`src/rtl/hier_fanin_collector.sv`:
```
// hier_fanin_collector
// Merges result beats from N_CHILD child instances into one parent-facing
// stream. A round-robin arbiter picks one eligible child per cycle. Each
// accepted beat is tagged with its source index. The block tracks which
// children have sent their final beat, counts delivered beats with
// saturation, and flags completion once every child is finished and the
// output register has drained.
module hier_fanin_collector #(
  parameter int N_CHILD = 5,
  parameter int DATA_W  = 16,
  parameter int IDX_W   = 3,
  parameter int CNT_W   = 16
) (
  input  logic                      clk,
  input  logic                      rst,
  input  logic [N_CHILD-1:0]        child_valid,
  input  logic [N_CHILD*DATA_W-1:0] child_data,
  input  logic [N_CHILD-1:0]        child_last,
  output logic [N_CHILD-1:0]        child_ready,
  output logic                      out_valid,
  output logic [DATA_W-1:0]         out_data,
  output logic [IDX_W-1:0]          out_idx,
  output logic                      out_last,
  input  logic                      out_ready,
  input  logic                      clear,
  output logic [N_CHILD-1:0]        done_mask,
  output logic                      all_done,
  output logic [CNT_W-1:0]          beat_count
);

  logic [IDX_W-1:0]  rr_ptr;
  logic [N_CHILD-1:0] eligible;
  logic              found;
  logic [IDX_W-1:0]  grant;
  logic [DATA_W-1:0] sel_data;
  logic              sel_last;
  logic              load_en;
  logic              accept;
  logic              drain;

  logic              vld_p1;
  logic [DATA_W-1:0] data_p1;
  logic [IDX_W-1:0]  idx_p1;
  logic              last_p1;

  // Saturating increment: the counter sticks at all ones.
  function automatic logic [CNT_W-1:0] sat_inc(input logic [CNT_W-1:0] c);
    return (&c) ? c : c + 1'b1;
  endfunction

  // Pointer advance, wrapping from the last child back to child 0.
  function automatic logic [IDX_W-1:0] next_ptr(input logic [IDX_W-1:0] g);
    return (g == IDX_W'(N_CHILD - 1)) ? '0 : g + 1'b1;
  endfunction

  assign eligible = child_valid & ~done_mask;
  assign load_en  = !vld_p1 || out_ready;
  assign accept   = found && load_en && !rst;
  assign drain    = vld_p1 && out_ready;

  // Round-robin scan starting at rr_ptr; first eligible child wins and its payload is muxed out.
  always_comb begin
    int scan;
    scan     = 0;
    found    = 1'b0;
    grant    = '0;
    sel_data = '0;
    sel_last = 1'b0;
    for (int k = 0; k < N_CHILD; k++) begin
      scan = int'(rr_ptr) + k;
      if (scan >= N_CHILD) scan = scan - N_CHILD;
      if (!found && eligible[scan]) begin
        found    = 1'b1;
        grant    = IDX_W'(scan);
        sel_data = child_data[scan*DATA_W +: DATA_W];
        sel_last = child_last[scan];
      end
    end
  end

  // One-hot accept toward the granted child; zero under reset, backpressure or no request.
  always_comb begin
    child_ready = '0;
    if (accept) child_ready[grant] = 1'b1;
  end

  // Stage p1: output register, a one-entry pipeline slot that refills on drain.
  always_ff @(posedge clk) begin
    if (rst) begin
      vld_p1  <= 1'b0;
      data_p1 <= '0;
      idx_p1  <= '0;
      last_p1 <= 1'b0;
    end else if (accept) begin
      vld_p1  <= 1'b1;
      data_p1 <= sel_data;
      idx_p1  <= grant;
      last_p1 <= sel_last;
    end else if (drain) begin
      vld_p1  <= 1'b0;
    end
  end

  // Arbitration pointer moves just past the child that was served.
  always_ff @(posedge clk) begin
    if (rst) begin
      rr_ptr <= '0;
    end else if (accept) begin
      rr_ptr <= next_ptr(grant);
    end
  end

  // End-of-stream tracking and completion; clear wins over a same-cycle last beat.
  always_ff @(posedge clk) begin
    if (rst) begin
      done_mask <= '0;
      all_done  <= 1'b0;
    end else begin
      if (clear) begin
        done_mask <= '0;
      end else if (accept && sel_last) begin
        done_mask <= done_mask | child_ready;
      end
      all_done <= (&done_mask) && !vld_p1 && !clear;
    end
  end

  // Delivered-beat counter; clear drops any same-cycle increment.
  always_ff @(posedge clk) begin
    if (rst) begin
      beat_count <= '0;
    end else if (clear) begin
      beat_count <= '0;
    end else if (drain) begin
      beat_count <= sat_inc(beat_count);
    end
  end

  assign out_valid = vld_p1;
  assign out_data  = data_p1;
  assign out_idx   = idx_p1;
  assign out_last  = last_p1;

endmodule

```
`config.mk`:
```
export PLATFORM = asap7
export DESIGN_NAME = hier_fanin_collector
export DESIGN_NICKNAME = d
export VERILOG_FILES = /design/src/rtl/hier_fanin_collector.sv
export SDC_FILE = /design/constraint.sdc
export NUM_CORES = 1
export LEC_CHECK = 0
export BUFFER_PORTS_ARGS = -buffer_cell BUFx2_ASAP7_75t_R
export CAP_MARGIN = 15
export CORE_MARGIN = 1.2
export CORE_UTILIZATION = 63
export CORNER = TC
export DETAILED_ROUTE_END_ITERATION = 6
export GPL_ROUTABILITY_DRIVEN = 0
export PLACE_DENSITY = 0.87
export SLEW_MARGIN = 15
export SYNTH_ARGS = -nofsm -noshare
export SYNTH_HDL_FRONTEND = slang
export SYNTH_SLANG_ARGS = --single-unit
export TNS_END_PERCENT = 5
```
`constraint.sdc`:
```
# times in ps, capacitances in fF
create_clock -name clk -period 870 [get_ports clk]
set_input_delay 174 -clock clk [delete_from_list [all_inputs] [get_ports clk]]
set_output_delay 174 -clock clk [all_outputs]
set_load 10 [all_outputs]
```
==> implementation parameters, run 1 <==
Parameter                              Value

Final layout
  Final non-filler cell area    ~110 µm²
  Area added between synthesis and finish    8.00%
  Fraction of layout cells with a size suffix above 1    0.508
  End-of-flow core utilization    0.703
  Final #Nets    1056
  Final Non-Filler Cells    approximately 1100
  Inserted Diodes    0
  Filler Cells Inserted    916

Power
  Comb power frac    0.874
  Pwr per Cell Area    around 10000 mW/mm²
  Switching power as a share of total power    0.463
  Leakage power total    slightly above 90 nW
  Part of the power in registers    0.085
  Cell Int Power    about 600 µW
  Share of total power in the clock network    0.042
  Max VDD drop    approximately 3500 µV
  Net Switching    516 µW

Global routing
  Via count of the first global-routing pass    8910
  Maximum number of pins on one net before global-route repair    64
  Wire length of the first global-routing pass    4.54 mm
  Grt ovf    0
  GRT Overall Usage    0.151

Timing
  Setup repair after global routing missed its margin    no
  Rel. slew slack    0.256
  Final Critical Period    799 ps
  Fin worst setup slack    70.8 ps
  Pins Over Slew Limit    0
  Worst clock skew on the final layout    between 4 and 5 ps
  Number of hold violations in the final report    0
  Endpoints failing setup    0
  Measured slew at the worst slew-check pin    around 240 ps
  Final cycle utilization of the critical path    0.919
  Accumulated negative setup slack    0 ps
  Maximum achievable frequency    1.25 GHz

Critical path
  Cell family contributing the most delay on the critical path    simple AND/OR/NAND/NOR gates
  Largest fanout of any net on the critical path    31
  Critical Path Max Stage Delay    roughly 64 ps
  Required time at the worst-slack endpoint    696 ps
  Data arrival time of the critical path    approximately 630 ps
  WS Path Type    reg -> out
  Chain of cells forming the critical path    BUFx3 -> AND2x2 -> NAND2x1 -> OA21x2 -> AO211x2 -> AOI21x1 -> OA22x2 -> OR3x1 -> AND3x2 -> BUFx2
  Element type at the critical path end    output pin
  Number of buffer and inverter instances along the worst setup path    2
  Cell at the slowest stage of the critical path    NAND2x1_ASAP7_75t_R
  Crit path launch type    flip-flop

Synth
  Most instantiated cells after synthesis    AO21x1_ASAP7_75t_R (167), BUFx2_ASAP7_75t_R (81), AND2x2_ASAP7_75t_R (74), OA211x2_ASAP7_75t_R (68), AO221x1_ASAP7_75t_R (61)
  Most frequent cell after synthesis    AO21x1_ASAP7_75t_R
  Leading area contributor after synthesis    AO21x1_ASAP7_75t_R
  Proportion of synthesized flip-flops having asynchronous set or reset    0
  Mapped Area    between 100 and 150 µm²
  Part of the Yosys area used for sequential elements    0.130
  Yosys cell types    45
  Post-synth top flop    DFFHQNx1_ASAP7_75t_R
  Syn nets    about 990
  Fraction of synthesized cell area taken by the top area cell type    0.142
  Syn avg cell area    0.116 µm²
  Post-synthesis register bit count    46
  Synth area leaders    AO21x1_ASAP7_75t_R (14%), DFFHQNx1_ASAP7_75t_R (13%), AO221x1_ASAP7_75t_R (8.6%)
  Synthesis Warnings    1
  Synthesized netlist cell count    a little under 900

Placement
  Number of instances in the placed design    1047
  Setup slack after placement    about 110 ps
  Post-placement cell area    110 µm²
  Detailed-placement wirelength estimate    roughly 2.1 mm
  Number of input and output port buffers inserted    ~140

Floorplanning
  Placeable core region    approximately 160 µm²
  Die height    15.2 µm
  Site row count    46
  I/O Pins    between 100 and 150
  Floorplan die width    around 15 µm
  Effective utilization at floorplan    0.651
  Area enclosed by the die boundary    231 µm²

Run
  Number of max-cap violations    0

Outcome
  Outcome    finished, final reports clean

Clock tree
  CTS tree    done
  Total of cells resized after clock tree synthesis    0
  Total of hold buffers inserted after clock tree synthesis    0
  Clock H-tree levels    2
  Clock latency reported for the late side of the worst-skew pair    60 ps
  Clock Path Buffers    2
  Clock transition at the register clock pins on the worst setup and hold paths after CTS    around 31 ps
  Setup bufs post-CTS    0
  Number of clock sinks    46
  Root buf cell    BUFx4_ASAP7_75t_R
  Cts bufs inserted    5

Routing
  Routed wire length    ~3.0 mm
  Via total after detailed routing    ~11000
  Antenna Nets Post-Route    0
  WL M2    between 800 and 900 µm
  Iteration-0 DRC count of the detailed router    578
  First drt pass iteration count    5
  Remaining DRCs    0
  Vias per std cell    between 9 and 10
  Routed length on M4    approximately 640 µm
  WL M3    1.43 mm
  Wire per inst    2.88 µm

Hold path
  Path type of the worst min-delay path    reg -> reg
-- kinds of logic (layout without fill, tap and decap cells) --
kind of cell / after synthesis / count (layout) / share of synthesized area
fa+ha+maj: 1 / 1 / 0.00127
simple gates: 182 / 182 / 0.165
compound gates: 509 / 509 / 0.596
xor+xnor: 7 / 7 / 0.0110
flops: 46 / 46 / 0.130
buf+inv: 147 / 218 / 0.0961
-- sequential cells by signal, summed over array words and instances, names as in the netlist --
name        flops
out_data       16
out_last        1
out_idx         3
out_valid       1
done_mask       5
beat_count     16
all_done        1
rr_ptr          3
-- layout by cell type, fill, tap and decap left out, types with 2 or more instances in the layout --
cell type | netlist | final
OA21x2_ASAP7_75t_R | 51 | 51
BUFx6f_ASAP7_75t_R | 6 | 2
DFFHQNx1_ASAP7_75t_R | 46 | 45
AO22x2_ASAP7_75t_R | 12 | 12
BUFx2_ASAP7_75t_R | 81 | 141
AND2x2_ASAP7_75t_R | 74 | 74
NAND2x1_ASAP7_75t_R | 21 | 21
INVx2_ASAP7_75t_R | 2 | 2
AND4x1_ASAP7_75t_R | 3 | 3
INVx1_ASAP7_75t_R | 48 | 48
BUFx3_ASAP7_75t_R | 9 | 17
OR5x1_ASAP7_75t_R | 3 | 3
NOR2x1_ASAP7_75t_R | 5 | 5
AOI211x1_ASAP7_75t_R | 2 | 2
OA222x2_ASAP7_75t_R | 33 | 33
XNOR2x2_ASAP7_75t_R | 5 | 5
AND3x1_ASAP7_75t_R | 41 | 41
AO32x1_ASAP7_75t_R | 4 | 4
OR3x1_ASAP7_75t_R | 11 | 11
OA211x2_ASAP7_75t_R | 68 | 68
OR4x1_ASAP7_75t_R | 4 | 4
AND3x2_ASAP7_75t_R | 3 | 3
OR2x2_ASAP7_75t_R | 9 | 9
NOR3x2_ASAP7_75t_R | 2 | 2
OAI21x1_ASAP7_75t_R | 5 | 5
AO21x1_ASAP7_75t_R | 167 | 167
AOI221x1_ASAP7_75t_R | 2 | 2
AO222x2_ASAP7_75t_R | 34 | 34
AOI21x1_ASAP7_75t_R | 6 | 6
AO221x1_ASAP7_75t_R | 61 | 61
BUFx4_ASAP7_75t_R | 0 | 5
AO22x1_ASAP7_75t_R | 40 | 40
OA22x2_ASAP7_75t_R | 20 | 20
AOI22x1_ASAP7_75t_R | 2 | 2
-- area by class of cell --
cell class                 instances  area [µm²]  area share
multi-input combinational        699        79.7       0.716
clock inverter                     2       0.219     0.00197
sequential                        46        13.4       0.121
clock buffer                       6       0.948     0.00852
inverter                          50        2.22      0.0199
timing repair buffer             160        12.1       0.108
tap                               92        2.68      0.0241
-- power by group through the flow --
stage,sequential (mW),combinational (mW),clock (mW)
2_1_floorplan,0.0967,0.885,0
3_3_place_gp,0.0971,0.948,0
3_5_place_dp,0.0974,0.956,0
4_1_cts,0.0943,0.957,0.0465
5_1_grt,0.0949,0.998,0.0480
6_report,0.0943,0.973,0.0464
-- metal layers --
metal,up-vias,global-route usage,part of all wire
M5,8,0.0423,0.044
M6,0,0,0.0013
M7,-,0,0
M2,5332,0.333,0.27
M3,1268,0.306,0.47
M4,166,0.0464,0.21
M1,3739,-,-
-- path summary, 6_finish.rpt --
| kind | cells past startpoint | start | to | slack, ps |
|---|---|---|---|---|
| worst max-delay path | 10 | rr_ptr[1] | child_ready[3] | 71 |
| worst min-delay path | 1 | beat_count[15] | beat_count[15] | 57 |
| worst max register to register | 10 | rr_ptr[0] | rr_ptr[1] | 313 |
| worst min register to register | 1 | beat_count[15] | beat_count[15] | 57 |
-- through the flow --
step           hold slack [ps]  power [mW]
2_1_floorplan             54.2       0.981
3_3_place_gp              56.2        1.04
3_5_place_dp              56.9        1.05
4_1_cts                   56.3        1.10
5_1_grt                   59.1        1.14
6_report                  56.8        1.11
No activity file was read; power rests on OpenSTA's default activity.
==> inputs of run 2 (changes only) <==
ABC_AREA = 1   (was unset)
CORE_ASPECT_RATIO = 1.1   (was unset)
CORE_UTILIZATION = 64   (was 63)
PLACE_DENSITY = 0.88   (was 0.87)
==> run 2 against run 1 <==
Against the previous run:
- clock power grew 26%
- area after synthesis grew 12%
- die area grew 8.7%
- combinational power grew 2.6%
- worst setup slack lost 51 ps
- sequential power grew 10%
- global-route usage grew 1.7 points
- highest routed layer unchanged
==> implementation parameters, run 2 <==
Parameter                              Value

Routing
  First drt pass iteration count    6 (+1)
  Antenna Nets Post-Route    0 (unchanged)
  Wire per inst    2.57 µm (-11%)
  Routed length on M4    698 µm (+8.9%)
  Top routing layer in use    M6
  WL M2    992 µm (+19%)
  Vias per std cell    8.30 (-17%)
  Remaining DRCs    0 (unchanged)
  Iteration-0 DRC count of the detailed router    348 (-40%)
  Routed wire length    3.53 mm (+16%)
  Via total after detailed routing    11400 (+8.6%)
  WL M3    1.66 mm (+16%)

Final layout
  Final Non-Filler Cells    1376 (+30%)
  Filler Cells Inserted    962 (+5.0%)
  Most common library cell in the layout ignoring fill and taps    NAND2x1_ASAP7_75t_R
  Fraction of layout cells with a size suffix above 1    0.308 (-0.200)
  Area added between synthesis and finish    9.75%
  Most used cells in the layout excluding fill and tap cells    NAND2x1_ASAP7_75t_R (225), AO21x1_ASAP7_75t_R (166), OA21x2_ASAP7_75t_R (155), INVx1_ASAP7_75t_R (141), BUFx2_ASAP7_75t_R (141)
  Inserted Diodes    0 (unchanged)
  Final #Nets    1367 (+29%)
  Final non-filler cell area    127 µm² (+14%)
  Multi-input combinational cell area    89.3 µm² (+12%)
  Sequential Area    13.4 µm² (unchanged)

Floorplanning
  Placeable core region    175 µm² (+11%)
  Floorplan die width    15.2 µm (+0.13%)
  Effective utilization at floorplan    0.658 (+0.00705)
  I/O Pins    142 (unchanged)
  Site row count    51 (+11%)
  Die height    16.5 µm (+8.6%)
  Area enclosed by the die boundary    251 µm² (+8.7%)

Critical path
  Largest fanout of any net on the critical path    19 (-39%)
  Data arrival time of the critical path    676 ps (+51 ps)
  Element type at the critical path end    output pin
  Start of the worst register-to-register path    rr_ptr[0]
  Worst Reg2Reg Path Length in Cells    15 (+5)
  Capture point of the worst reg-to-reg path    done_mask[0]
  Slack of the worst reg-to-reg path    222 ps (-91 ps)
  WS Path Type    reg -> out
  Required time at the worst-slack endpoint    696 ps (about the same)
  Crit path launch type    flip-flop

Synth
  Post-synthesis register bit count    46 (unchanged)
  Synthesized netlist cell count    1176 (+32%)
  Syn nets    1270 (+29%)
  Post-synth top flop    DFFHQNx1_ASAP7_75t_R
  Yosys cell types    36 (-20%)
  Part of the Yosys area used for sequential elements    0.116 (-0.0140)
  Synth area leaders    NAND2x1_ASAP7_75t_R (17%), OA21x2_ASAP7_75t_R (14%), AO21x1_ASAP7_75t_R (13%)
  Fraction of synthesized cell area taken by the top area cell type    0.170 (+0.0287)
  Syn avg cell area    0.0982 µm² (-15%)
  Synthesis Warnings    1 (unchanged)
  Most instantiated cells after synthesis    NAND2x1_ASAP7_75t_R (225), AO21x1_ASAP7_75t_R (166), OA21x2_ASAP7_75t_R (155), INVx1_ASAP7_75t_R (141), BUFx2_ASAP7_75t_R (67)
  Leading area contributor after synthesis    NAND2x1_ASAP7_75t_R
  Mapped Area    115 µm² (+12%)
  Proportion of synthesized flip-flops having asynchronous set or reset    0 (unchanged)
  Most frequent cell after synthesis    NAND2x1_ASAP7_75t_R

Placement
  Number of input and output port buffers inserted    141 (unchanged)
  Number of instances in the placed design    1368 (+31%)
  Detailed-placement wirelength estimate    2.52 mm (+17%)
  Post-placement cell area    125 µm² (+14%)

Power
  Pwr per Cell Area    9160 mW/mm² (-8.5%)
  Leakage power total    105 nW (+15%)
  Max VDD drop    2820 µV (-20%)

Clock tree
  Setup bufs post-CTS    0 (unchanged)
  Root buf cell    BUFx4_ASAP7_75t_R
  Clock latency reported for the late side of the worst-skew pair    62 ps (+2 ps)
  CTS tree    done
  Clock Path Buffers    2 (unchanged)
  Clock transition at the register clock pins on the worst setup and hold paths after CTS    32 ps (about the same)
  Clock H-tree levels    2 (unchanged)
  Cts bufs inserted    5 (unchanged)
  Number of clock sinks    46 (unchanged)
  Total of hold buffers inserted after clock tree synthesis    0 (unchanged)

Timing
  Pins Over Slew Limit    0 (unchanged)
  Final hold slack    51.6 ps (-5.20 ps)
  Final Critical Period    850 ps (+51.0 ps)
  Rel. slew slack    0.130 (-0.126)
  Accumulated negative setup slack    0 ps (unchanged)
  Endpoints failing setup    0 (unchanged)
  Measured slew at the worst slew-check pin    279 ps (+40.4 ps)
  Number of hold violations in the final report    0 (unchanged)
  Worst clock skew on the final layout    5.01 ps (+0.0417 ps)
  Final cycle utilization of the critical path    0.977 (+0.0586)
  Maximum achievable frequency    1.18 GHz (-6.0%)
  Setup repair after global routing missed its margin    no

Hold path
  Instance count along the most critical hold path    1 (unchanged)
  Worst Hold End    out_idx[0]
  Worst Hold Launch    out_idx[0]
  Path type of the worst min-delay path    reg -> reg

Global routing
  Maximum number of pins on one net before global-route repair    66 (+3.1%)
  Wire length of the first global-routing pass    5.33 mm (+18%)
  Via count of the first global-routing pass    10300 (+15%)
  Grt ovf    0 (unchanged)
  GRT Overall Usage    0.168 (+0.0171)

Outcome
  Outcome    finished, final reports clean

Run
  Number of max-cap violations    0 (unchanged)
==> run 2: changes by cell type after synthesis, sizes merged, moves of 60 or more <==
cell   change
NAND2    +210
OA21     +104
INV      +100
NOR2      +66
OA211     -66
AO221     -61
AOI21     +60
==> run 2: cells by family after synthesis <==
kind of cell    after synthesis  synth area share
compound gates              485             0.434
buf+inv                     227             0.111
flops                        46             0.116
xor+xnor                      2           0.00278
simple gates                416             0.337
==> run 2: worst max-delay path by stage <==
stage	start	end	slack [ps]	cells after the start
after floorplan	child_valid[3]	child_ready[0]	194	13
after global placement	rr_ptr[1]	child_ready[4]	110	14
after detailed placement	rr_ptr[1]	child_ready[4]	94	14
after CTS	rr_ptr[1]	child_ready[4]	20	14
after global routing	rr_ptr[0]	child_ready[4]	5	14
final	rr_ptr[0]	child_ready[4]	20	14
==> run 2: area by class of cell <==
type	instances	area share
clock buffer	7	0.0109
clock inverter	1	0.00253
inverter	150	0.0536
multi-input combinational	903	0.704
sequential	46	0.106
tap	102	0.0235
timing repair buffer	167	0.0991
==> run 2: per-stage QoR <==
step / power (mW) / setup WS [ps] / util
after floorplan: 0.962 / 194 / -
after global placement: 1.07 / 110 / 0.712
after detailed placement: 1.08 / 93.6 / 0.712
after CTS: 1.14 / 20.5 / 0.722
after global routing: 1.19 / 4.66 / 0.722
final: 1.16 / 19.8 / 0.722
==> run 2: repair_timing <==
item,CTS,global route
hold endpoints to repair,0,0
setup endpoints to repair,0,2
resized for setup,0,1
==> run 2: worst max-delay path, stage by stage (launching register included) <==
cell and delay [ps]:
DFFHQNx1_ASAP7_75t_R 106, NAND2x2_ASAP7_75t_R 57, AND2x4_ASAP7_75t_R 51, INVx3_ASAP7_75t_R 39, AOI21x1_ASAP7_75t_R 31, OAI21x1_ASAP7_75t_R 32
NAND2x2_ASAP7_75t_R 48, NOR3x2_ASAP7_75t_R 37, NAND3x2_ASAP7_75t_R 34, NOR2x1_ASAP7_75t_R 17, BUFx3_ASAP7_75t_R 35, INVx1_ASAP7_75t_R 29
NAND2x1_ASAP7_75t_R 21, AND2x4_ASAP7_75t_R 25, BUFx2_ASAP7_75t_R 35
==> run 2: routing by layer <==
layer | global-route usage | vias up
M1 | - | 4178
M2 | 0.368 | 5688
M5 | 0.0508 | 2
M3 | 0.343 | 1366
M6 | 0 | 0
M4 | 0.0511 | 182
M7 | 0 | -
==> run 2: power breakdown <==
| group | switching (mW) | internal, mW | total (mW) |
|---|---|---|---|
| sequential | 0.0133 | 0.0905 | 0.104 |
| clock | 0.0245 | 0.0341 | 0.0586 |
| combinational | 0.604 | 0.394 | 0.998 |
==> inputs of run 3 (changes only) <==
CELL_PAD_IN_SITES_DETAIL_PLACEMENT = 1   (was unset)
CELL_PAD_IN_SITES_GLOBAL_PLACEMENT = 2   (was unset)
CORE_UTILIZATION = 38   (was 64)
==> run 3 against run 2 <==
Against the previous run:
- register-to-register slack gained 5 ps
- core utilization shrank 30 points
- clock skew grew 1.5 ps
- worst setup slack gained 32 ps
==> implementation parameters, run 3 (same netlist as run 2, synthesis figures left out) <==
Parameter                              Value

Floorplanning
  Area enclosed by the die boundary    393 µm² (+57%)
  Placeable core region    300 µm² (+71%)
  Die height    20.7 µm (+25%)
  Site row count    67 (+31%)
  Floorplan die width    19.0 µm (+25%)
  Effective utilization at floorplan    0.385 (-0.273)
  I/O Pins    142 (unchanged)

Timing
  Setup repair after global routing missed its margin    no
  Rel. slew slack    0.147 (+0.0172)
  Pins Over Slew Limit    0 (unchanged)
  Final Critical Period    818 ps (-32.0 ps)
  Endpoints failing setup    0 (unchanged)
  Worst clock skew on the final layout    6.49 ps (+1.48 ps)
  Number of hold violations in the final report    0 (unchanged)
  Measured slew at the worst slew-check pin    273 ps (-5.49 ps)
  Maximum achievable frequency    1.22 GHz (+3.9%)
  Final cycle utilization of the critical path    0.940 (-0.0368)
  Accumulated negative setup slack    0 ps (unchanged)

Routing
  Iteration-0 DRC count of the detailed router    193 (-45%)
  Routed wire length    4.21 mm (+19%)
  Vias per std cell    8.08 (-2.6%)
  First drt pass iteration count    4 (-2)
  Wire per inst    2.98 µm (+16%)
  Antenna Nets Post-Route    0 (unchanged)
  Via total after detailed routing    11400 (-0.026%)
  Remaining DRCs    0 (unchanged)

Power
  PnR Total Power    1.18 mW (+1.8%)
  Max VDD drop    2750 µV (-2.2%)
  Pwr per Cell Area    9240 mW/mm² (+0.96%)
  Leakage power total    105 nW (+0.39%)

Critical path
  Critical Path Max Stage Delay    80 ps (-26 ps)
  Crit path launch type    flip-flop
  Required time at the worst-slack endpoint    696 ps (about the same)
  Chain of cells forming the critical path    BUFx3 -> XNOR2x2 -> NOR2x1 -> NOR2x1 -> OAI21x1 -> AOI21x1 -> INVx1 -> NAND2x2 -> NOR2x2 -> AOI21x1 -> BUFx3 -> NAND3x1 -> NOR2x2 -> BUFx2
  Cell at the slowest stage of the critical path    NOR2x1_ASAP7_75t_R
  Largest fanout of any net on the critical path    19 (unchanged)
  WS Path Type    reg -> out
  Cell family contributing the most delay on the critical path    simple AND/OR/NAND/NOR gates
  Number of buffer and inverter instances along the worst setup path    4 (unchanged)
  Element type at the critical path end    output pin
  Data arrival time of the critical path    644 ps (-32 ps)

Clock tree
  Number of clock sinks    46 (unchanged)
  Clock H-tree levels    2 (unchanged)
  Root buf cell    BUFx4_ASAP7_75t_R
  Total of hold buffers inserted after clock tree synthesis    0 (unchanged)
  Clock latency reported for the late side of the worst-skew pair    64 ps (+2 ps)
  Cts bufs inserted    5 (unchanged)
  Setup bufs post-CTS    0 (unchanged)
  Clock Path Buffers    2 (unchanged)
  CTS tree    done
  Total of cells resized after clock tree synthesis    0 (unchanged)
  Clock transition at the register clock pins on the worst setup and hold paths after CTS    33 ps (about the same)

Run
  Number of max-cap violations    0 (unchanged)

Global routing
  Via count of the first global-routing pass    10500 (+2.6%)
  Grt ovf    0 (unchanged)
  GRT Overall Usage    0.126 (-0.0414)
  Wire length of the first global-routing pass    6.14 mm (+15%)
  Maximum number of pins on one net before global-route repair    63 (-4.5%)

Hold path
  Path type of the worst min-delay path    reg -> reg

Final layout
  Area added between synthesis and finish    10.6%
  Fraction of layout cells with a size suffix above 1    0.309 (+0.00138)
  Most used cells in the layout excluding fill and tap cells    NAND2x1_ASAP7_75t_R (225), AO21x1_ASAP7_75t_R (166), OA21x2_ASAP7_75t_R (155), INVx1_ASAP7_75t_R (141), BUFx2_ASAP7_75t_R (141)
  Final #Nets    1371 (+0.29%)
  Most common library cell in the layout ignoring fill and taps    NAND2x1_ASAP7_75t_R
  Inserted Diodes    0 (unchanged)

Outcome
  Outcome    finished, final reports clean

Placement
  Number of input and output port buffers inserted    141 (unchanged)
  Detailed-placement wirelength estimate    3.05 mm (+21%)
run 3: cell type report:
cell class | instances | area (µm²)
fillers | 2245 | 172
flip-flops and latches | 46 | 13.4
clock buffers | 7 | 1.39
repair buffers | 171 | 12.9
multi-input cells | 903 | 89.3
clock inverters | 1 | 0.0729
inverters | 150 | 6.79
well taps | 134 | 3.91
run 3: power breakdown:
group | internal, mW | switching (mW)
Combinational | 0.396 | 0.629
Clock | 0.0337 | 0.0241
Sequential | 0.0904 | 0.00760
run 3: final timing paths:
kind | slack [ps] | depth (start not counted) | endpoint | from
worst min register to register | 52 | 1 | out_idx[0] | out_idx[0]
worst min-delay path | 52 | 1 | out_idx[0] | out_idx[0]
worst max-delay path | 52 | 14 | child_ready[0] | rr_ptr[0]
worst max register to register | 228 | 13 | done_mask[1] | rr_ptr[0]
run 3: per-stage QoR:
stage                     hold WS, ps  cell area (µm²)  worst slack, ps  std cells   util
after global routing             55.1              128             32.4       1412  0.426
after global placement           52.1              126              114       1404  0.421
after CTS                        51.9              128             58.0       1412  0.426
final                            51.9              128             51.8       1412  0.426
after detailed placement         52.3              126              108       1404  0.421
after floorplan                  50.6              115              194       1176      -
run 3: per-layer routing:
| layer | wire length [µm] | global-route usage | up-vias |
|---|---|---|---|
| M5 | 139 | 0.0289 | 0 |
| M3 | 2110 | 0.273 | 813 |
| M6 | 0 | 0 | 0 |
| M4 | 453 | 0.0253 | 128 |
| M1 | - | - | 4185 |
| M7 | 0 | 0 | - |
| M2 | 1510 | 0.281 | 6287 |
